### src/rtl/tile_buffer_db_if.sv
// Pixel-port bundle for tile_buffer_db: write, read, clear and swap traffic.
// The master side is the rasteriser/scanout agent; the slave side is the buffer.
interface tile_buffer_db_if #(
    parameter int TW_LOG2 = 3,
    parameter int TH_LOG2 = 3,
    parameter int CH_N    = 3,
    parameter int CH_W    = 8
);
    localparam int PIX_W = CH_N * CH_W;

    logic               active;
    logic               wr_en;
    logic [TW_LOG2-1:0] wr_x;
    logic [TH_LOG2-1:0] wr_y;
    logic [PIX_W-1:0]   wr_data;
    logic [CH_N-1:0]    wr_mask;
    logic               rd_en;
    logic [TW_LOG2-1:0] rd_x;
    logic [TH_LOG2-1:0] rd_y;
    logic [PIX_W-1:0]   rd_data;
    logic               rd_valid;
    logic               clear_req;
    logic [PIX_W-1:0]   clear_color;
    logic               swap_req;
    logic               swap_done;
    logic               front_bank;
    logic               busy;

    // Requests are single-cycle strobes qualified by active; there is no
    // backpressure. rd_valid/swap_done are one-cycle pulses, busy is a level.
    modport master (
        output active, wr_en, wr_x, wr_y, wr_data, wr_mask,
        output rd_en, rd_x, rd_y, clear_req, clear_color, swap_req,
        input  rd_data, rd_valid, swap_done, front_bank, busy
    );

    modport slave (
        input  active, wr_en, wr_x, wr_y, wr_data, wr_mask,
        input  rd_en, rd_x, rd_y, clear_req, clear_color, swap_req,
        output rd_data, rd_valid, swap_done, front_bank, busy
    );
endinterface

### src/rtl/tile_buffer_db.sv
// Double-buffered tile store: rasteriser writes/clears the back bank while
// scanout reads the front bank; a swap exchanges them, deferred past a clear.
module tile_buffer_db #(
    parameter int TW_LOG2 = 3,
    parameter int TH_LOG2 = 3,
    parameter int CH_N    = 3,
    parameter int CH_W    = 8
) (
    input  logic             clk,
    input  logic             rst_n,
    tile_buffer_db_if.slave  bus,
    output logic             state_o
);
    localparam int PIX_W = CH_N * CH_W;
    localparam int AW    = TW_LOG2 + TH_LOG2;
    localparam int DEPTH = 1 << AW;
    localparam int CW    = AW + 1;
    localparam logic [CW-1:0] CNT_LAST = CW'(DEPTH - 1);

    typedef enum logic {
        S_IDLE  = 1'b0,
        S_CLEAR = 1'b1
    } state_t;

    state_t           state_q;
    logic [CW-1:0]    cnt_q;
    logic [CW-1:0]    cnt_d;
    logic [PIX_W-1:0] color_q;
    logic             swap_pend_q;
    logic             front_q;
    logic             swap_done_q;
    logic             busy_q;
    logic [PIX_W-1:0] rd_data_q;
    logic             rd_valid_q;

    // Both banks live in one array; the bank index is the address MSB.
    logic [PIX_W-1:0] mem_q [2*DEPTH];

    logic             clear_go;
    logic             swap_go;
    logic             wr_go;
    logic             rd_go;
    logic             mem_we;
    logic [AW:0]      mem_wa;
    logic [PIX_W-1:0] mem_wd;
    logic [CH_N-1:0]  mem_wm;
    logic [AW:0]      rd_addr;

    assign clear_go = bus.clear_req & bus.active;
    assign swap_go  = bus.swap_req  & bus.active;
    assign wr_go    = bus.wr_en     & bus.active & (state_q == S_IDLE);
    assign rd_go    = bus.rd_en     & bus.active;
    assign cnt_d    = cnt_q + CW'(1);
    assign rd_addr  = {front_q, bus.rd_y, bus.rd_x};

    // The sweep owns the back-bank write port for its whole duration, so
    // pixel writes arriving meanwhile are simply dropped.
    always_comb begin
        mem_we = 1'b0;
        mem_wa = '0;
        mem_wd = '0;
        mem_wm = '0;
        if (state_q == S_CLEAR) begin
            mem_we = 1'b1;
            mem_wa = {~front_q, cnt_q[AW-1:0]};
            mem_wd = color_q;
            mem_wm = '1;
        end else if (wr_go) begin
            mem_we = 1'b1;
            mem_wa = {~front_q, bus.wr_y, bus.wr_x};
            mem_wd = bus.wr_data;
            mem_wm = bus.wr_mask;
        end
    end

    always_ff @(posedge clk) begin
        if (mem_we) begin
            for (int k = 0; k < CH_N; k++) begin
                if (mem_wm[k]) begin
                    mem_q[mem_wa][k*CH_W +: CH_W] <= mem_wd[k*CH_W +: CH_W];
                end
            end
        end
    end

    // Reads always hit the front bank, which is never the write target.
    always_ff @(posedge clk or negedge rst_n) begin
        if (!rst_n) begin
            rd_data_q  <= '0;
            rd_valid_q <= 1'b0;
        end else begin
            rd_valid_q <= rd_go;
            if (rd_go) begin
                rd_data_q <= mem_q[rd_addr];
            end
        end
    end

    always_ff @(posedge clk or negedge rst_n) begin
        if (!rst_n) begin
            state_q     <= S_IDLE;
            cnt_q       <= '0;
            color_q     <= '0;
            swap_pend_q <= 1'b0;
            front_q     <= 1'b0;
            swap_done_q <= 1'b0;
            busy_q      <= 1'b0;
        end else begin
            swap_done_q <= 1'b0;
            case (state_q)
                S_IDLE: begin
                    if (clear_go) begin
                        state_q     <= S_CLEAR;
                        cnt_q       <= '0;
                        color_q     <= bus.clear_color;
                        busy_q      <= 1'b1;
                        swap_pend_q <= swap_go;
                    end else if (swap_go) begin
                        front_q     <= ~front_q;
                        swap_done_q <= 1'b1;
                    end
                end
                S_CLEAR: begin
                    cnt_q <= cnt_d;
                    if (swap_go) begin
                        swap_pend_q <= 1'b1;
                    end
                    // A swap requested on the final sweep cycle still lands here.
                    if (cnt_q == CNT_LAST) begin
                        state_q     <= S_IDLE;
                        cnt_q       <= '0;
                        busy_q      <= 1'b0;
                        swap_pend_q <= 1'b0;
                        if (swap_pend_q || swap_go) begin
                            front_q     <= ~front_q;
                            swap_done_q <= 1'b1;
                        end
                    end
                end
                default: state_q <= S_IDLE;
            endcase
        end
    end

    assign bus.rd_data    = rd_data_q;
    assign bus.rd_valid   = rd_valid_q;
    assign bus.swap_done  = swap_done_q;
    assign bus.front_bank = front_q;
    assign bus.busy       = busy_q;
    assign state_o        = state_q;
endmodule
### src/flat_wrapper.sv
// flat-port wrapper written by rule: the top's interface ports become plain ports
module tile_buffer_db_flat 
#(
    parameter int TW_LOG2 = 3,
    parameter int TH_LOG2 = 3,
    parameter int CH_N    = 3,
    parameter int CH_W    = 8
)
  (clk, rst_n, state_o, bus_active, bus_wr_en, bus_wr_x, bus_wr_y, bus_wr_data, bus_wr_mask, bus_rd_en, bus_rd_x, bus_rd_y, bus_clear_req, bus_clear_color, bus_swap_req, bus_rd_data, bus_rd_valid, bus_swap_done, bus_front_bank, bus_busy);
  tile_buffer_db_if #(.TW_LOG2(TW_LOG2), .TH_LOG2(TH_LOG2), .CH_N(CH_N), .CH_W(CH_W)) bus_i ();
  input  logic clk;
  input  logic rst_n;
  output logic state_o;
  input wire logic [$bits(bus_i.active)-1:0] bus_active;
  input wire logic [$bits(bus_i.wr_en)-1:0] bus_wr_en;
  input wire logic [$bits(bus_i.wr_x)-1:0] bus_wr_x;
  input wire logic [$bits(bus_i.wr_y)-1:0] bus_wr_y;
  input wire logic [$bits(bus_i.wr_data)-1:0] bus_wr_data;
  input wire logic [$bits(bus_i.wr_mask)-1:0] bus_wr_mask;
  input wire logic [$bits(bus_i.rd_en)-1:0] bus_rd_en;
  input wire logic [$bits(bus_i.rd_x)-1:0] bus_rd_x;
  input wire logic [$bits(bus_i.rd_y)-1:0] bus_rd_y;
  input wire logic [$bits(bus_i.clear_req)-1:0] bus_clear_req;
  input wire logic [$bits(bus_i.clear_color)-1:0] bus_clear_color;
  input wire logic [$bits(bus_i.swap_req)-1:0] bus_swap_req;
  output wire logic [$bits(bus_i.rd_data)-1:0] bus_rd_data;
  output wire logic [$bits(bus_i.rd_valid)-1:0] bus_rd_valid;
  output wire logic [$bits(bus_i.swap_done)-1:0] bus_swap_done;
  output wire logic [$bits(bus_i.front_bank)-1:0] bus_front_bank;
  output wire logic [$bits(bus_i.busy)-1:0] bus_busy;
  assign bus_i.active = bus_active;
  assign bus_i.wr_en = bus_wr_en;
  assign bus_i.wr_x = bus_wr_x;
  assign bus_i.wr_y = bus_wr_y;
  assign bus_i.wr_data = bus_wr_data;
  assign bus_i.wr_mask = bus_wr_mask;
  assign bus_i.rd_en = bus_rd_en;
  assign bus_i.rd_x = bus_rd_x;
  assign bus_i.rd_y = bus_rd_y;
  assign bus_i.clear_req = bus_clear_req;
  assign bus_i.clear_color = bus_clear_color;
  assign bus_i.swap_req = bus_swap_req;
  assign bus_rd_data = bus_i.rd_data;
  assign bus_rd_valid = bus_i.rd_valid;
  assign bus_swap_done = bus_i.swap_done;
  assign bus_front_bank = bus_i.front_bank;
  assign bus_busy = bus_i.busy;
  tile_buffer_db #(.TW_LOG2(TW_LOG2), .TH_LOG2(TH_LOG2), .CH_N(CH_N), .CH_W(CH_W)) u_core (.clk(clk), .rst_n(rst_n), .bus(bus_i), .state_o(state_o));
endmodule
### config.mk
export PLATFORM = asap7
export DESIGN_NAME = tile_buffer_db_flat
export DESIGN_NICKNAME = d
export VERILOG_FILES = /design/src/rtl/tile_buffer_db_if.sv /design/src/rtl/tile_buffer_db.sv /design/src/flat_wrapper.sv
export SDC_FILE = /design/constraint.sdc
export NUM_CORES = 2
export LEC_CHECK = 0
export ABC_AREA = 1
export BUFFER_PORTS_ARGS = -buffer_cell BUFx4_ASAP7_75t_R
export CAP_MARGIN = 0
export CORE_MARGIN = 2
export CORE_UTILIZATION = 65
export CORNER = BC
export CTS_CLUSTER_SIZE = 40
export DETAILED_ROUTE_END_ITERATION = 8
export GPL_ROUTABILITY_DRIVEN = 0
export PLACE_DENSITY = 0.83
export SYNTH_ARGS = -nofsm -noshare
export SYNTH_HDL_FRONTEND = slang
export SYNTH_SLANG_ARGS = --single-unit
### constraint.sdc
# times in ps, capacitances in fF
create_clock -name clk -period 799 [get_ports clk]
set_input_delay 119.85 -clock clk [delete_from_list [all_inputs] [get_ports clk]]
set_output_delay 119.85 -clock clk [all_outputs]
set_load 10 [all_outputs]
==> flow_summary.toml <==
[layout]
regArea_um2 = 919
mostFrequentLayoutCells = "AO21x1_ASAP7_75t_R, DFFHQNx1_ASAP7_75t_R, NOR2x1_ASAP7_75t_R"
layoutNonFillerInstCount = 16800
post_route_cells_drive_above_1_share_pct = 15.1
diodes = 0
synthesis_to_finish_area_growth_pct = 0.699
final_net_count = 16000
multi_input_area_mm2 = 0.00118
fillers = 17000
mostFrequentLayoutCell = "AO21x1_ASAP7_75t_R"

[clocking]
cts.htree.levels = 4
cts-buffers-inserted = 161
cts_hold_buffers = 0
ctsRootBufferMaster = "BUFx16f_ASAP7_75t_R"
cts_buffer_depth = 4
cts-resized-gates = 0
cts_tree = "built"
clock_slew_at_the_register_clock_pins_of_the_worst_setup_and_hold_paths_ps = 17
cts.sinks = 3133
post_cts.repair.setup_buffers = 0
clock_latency_ps = 108

[place]
placed_cells_incl_taps = 16500
io_buffers = 98
detailed_place_hpwl_um = 33200

[min_path]
hold_path.class = "in2reg"

[sta]
period_needed_ps = 528
fmax_mhz = 1890
period_utilization_post_route_pct = 66.1
holdWs_ps = 32.0
timing.setup.tns_ps = 0
rsz0062_at_grt = "no"
report.final.setup_viol = 0
clock-skew-final_ps = 12.9
maxSlewHeadroom_pct = -26.6
finalMaxSlewViolations = 88
tightestPinTransition_ps = 405
hold_viol_final = 0

[grt]
grt_most_used_layer = "M2"
grt_first_pass_wirelength_um = 76900
grt.m4_usage_pct = 4.75
grt_remaining_overflow = 0
grtUsagem3_pct = 30.6
globalRoutem2Util_pct = 36.4
grt_pass1_vias = 128000
track_usage_pct = 15.3
grt_max_degree = 122

[power_and_ir_drop]
switching_power_mw = 9.87
p_leak_nw = 1320
switching_share_pct = 35.1
max-vdd-ir-drop_uv = 5440
comb_power_share_pct = 36.3
p_seq_share_pct = 44.6
power_density_mw_per_mm2 = 12400
internal_power_mw = 18.3
pwr-share-clk_pct = 19.1

[floorplan]
io-pin-count = 99
initial_core_utilization_pct = 65.3
die_width_um = 62.8
design.die.area_mm2 = 0.00394
standard_cell_core_area_mm2 = 0.00344
die_height_um = 62.8
rows = 217

[setup_path]
crit_path_end_kind = "flip-flop"
critPathArrivalTime_ps = 623
worst-setup-path-type = "reg2reg"
cp_max_fo = 41
setup.worst_path.start_class = "flip-flop"
worst_ep_required_ps = 894

[route]
drc_errors = 0
finalWirelength_um = 52500
drtAntennaViolNets = 0
dr.first_iter.drc_count = 3557
routed-via-count = 148000
drtPass1Iterations = 8
routedWlPerCell_um = 3.13
routed_via_density = 8.84

[yosys]
synth_ff_type = "DFFHQNx1_ASAP7_75t_R"
ffs_w_async_s_r_synth_pct = 1.95
synth.ff_latch_count = 3133
number_of_different_library_cells_in_the_post_synthesis_netlist = 38
synthesis.area_mm2 = 0.00224
yosysSeqAreaShare_pct = 40.9
synth.yosys.warnings = 1
synth_cells = 16900
synth_area_per_cell_um2 = 0.133

[flow_run]
max_cap_viol_count = 0

[run_status]
failed_checks = "max-slew violations"
outcome = "finished with violations"
-- sequential cells by signal (all words and copies together), names as in the netlist --
signal,count
u_core.bus.busy,1
u_core.bus.front_bank,1
u_core.bus.rd_data,24
u_core.bus.rd_valid,1
u_core.bus.swap_done,1
u_core.cnt_q,7
u_core.color_q,24
u_core.mem_q,3072
u_core.state_o,1
u_core.swap_pend_q,1
-- routing by layer --
metal	wire, um	share of wire, %
M4	7870	15
M2	17800	34
M6	84	0.16
M7	56	0.11
M3	25000	48
M5	1650	3.1
-- kinds of logic after synthesis --
logic type	synth area share (%)
other	0.00195
xor gates and xnor gates	0.00714
DFF	40.9
buffers and inverters	6.66
and+or+nand+nor	18.9
AOI/OAI and AO/OA	33.5
-- stage by stage --
stage / util [%] / instance area (um^2) / setup slack, ps / total power [mW]
2_1_floorplan: - / 2250 / 453 / 21.8
3_3_place_gp: 63.1 / 2170 / 215 / 22.7
6_report: 65.7 / 2260 / 271 / 28.1
5_1_grt: 65.7 / 2260 / 259 / 28.8
3_5_place_dp: 63.1 / 2170 / 218 / 22.8
4_1_cts: 65.7 / 2260 / 296 / 28.0
-- cell usage after synthesis, types with 156 or more instances --
cell                  count  area, um^2
AO21x1_ASAP7_75t_R     3586         314
DFFHQNx1_ASAP7_75t_R   3072         896
NOR2x1_ASAP7_75t_R     2585         226
OAI21x1_ASAP7_75t_R    1609         188
AOI21x1_ASAP7_75t_R    1075         125
BUFx2_ASAP7_75t_R      1010        73.6
NAND2x1_ASAP7_75t_R    1007        88.1
OA21x2_ASAP7_75t_R      706        72.1
AND2x2_ASAP7_75t_R      394        34.5
INVx1_ASAP7_75t_R       392        17.1
NOR2x2_ASAP7_75t_R      300        43.7
BUFx3_ASAP7_75t_R       215        18.8
BUFx6f_ASAP7_75t_R      165        24.1
NAND2x2_ASAP7_75t_R     161        23.5
OAI22x1_ASAP7_75t_R     156        22.7
-- final timing paths --
kind                                startpoint               endpoint  slack, ps  depth (start not counted)
min in group asynchronous                rst_n      u_core.color_q[5]         38                          1
max in group asynchronous                rst_n  u_core.bus.rd_data[4]        702                          1
hold / removal             bus_clear_color[10]     u_core.color_q[10]         32                          2
setup / recovery                u_core.state_o   u_core.mem_q[39][16]        271                          7
setup reg to reg                u_core.state_o   u_core.mem_q[39][16]        271                          7
hold reg to reg            u_core.mem_q[34][8]    u_core.mem_q[34][8]         34                          1
-- power by group through the flow --
stage	combinational, mW	sequential, mW	clock (mW)
after floorplan	9.24	12.6	0
after global placement	9.94	12.7	0
after detailed placement	10.1	12.8	0
after CTS	10.1	12.5	5.34
after global routing	10.6	12.7	5.51
final	10.2	12.5	5.37
-- critical path, stage by stage, from the launching register on --
cell and delay [ps]:
DFFASRHQNx1_ASAP7_75t_R 60, INVx2_ASAP7_75t_R 53, AO21x2_ASAP7_75t_R 72, INVx6_ASAP7_75t_R 56, BUFx3_ASAP7_75t_R 72, NOR2x2_ASAP7_75t_R 51, NAND2x1_ASAP7_75t_R 27, OAI21x1_ASAP7_75t_R 12
-- cell type report --
type | instances | area share [%]
multi-input combinational | 11900 | 52.1
sequential | 3133 | 40.7
clock buffer | 254 | 3.78
timing repair buffer | 312 | 1.54
tap | 653 | 0.842
inverter | 410 | 0.824
clock inverter | 34 | 0.188
tie | 61 | 0.118
Note: power is estimated with default switching activity, not from simulation.
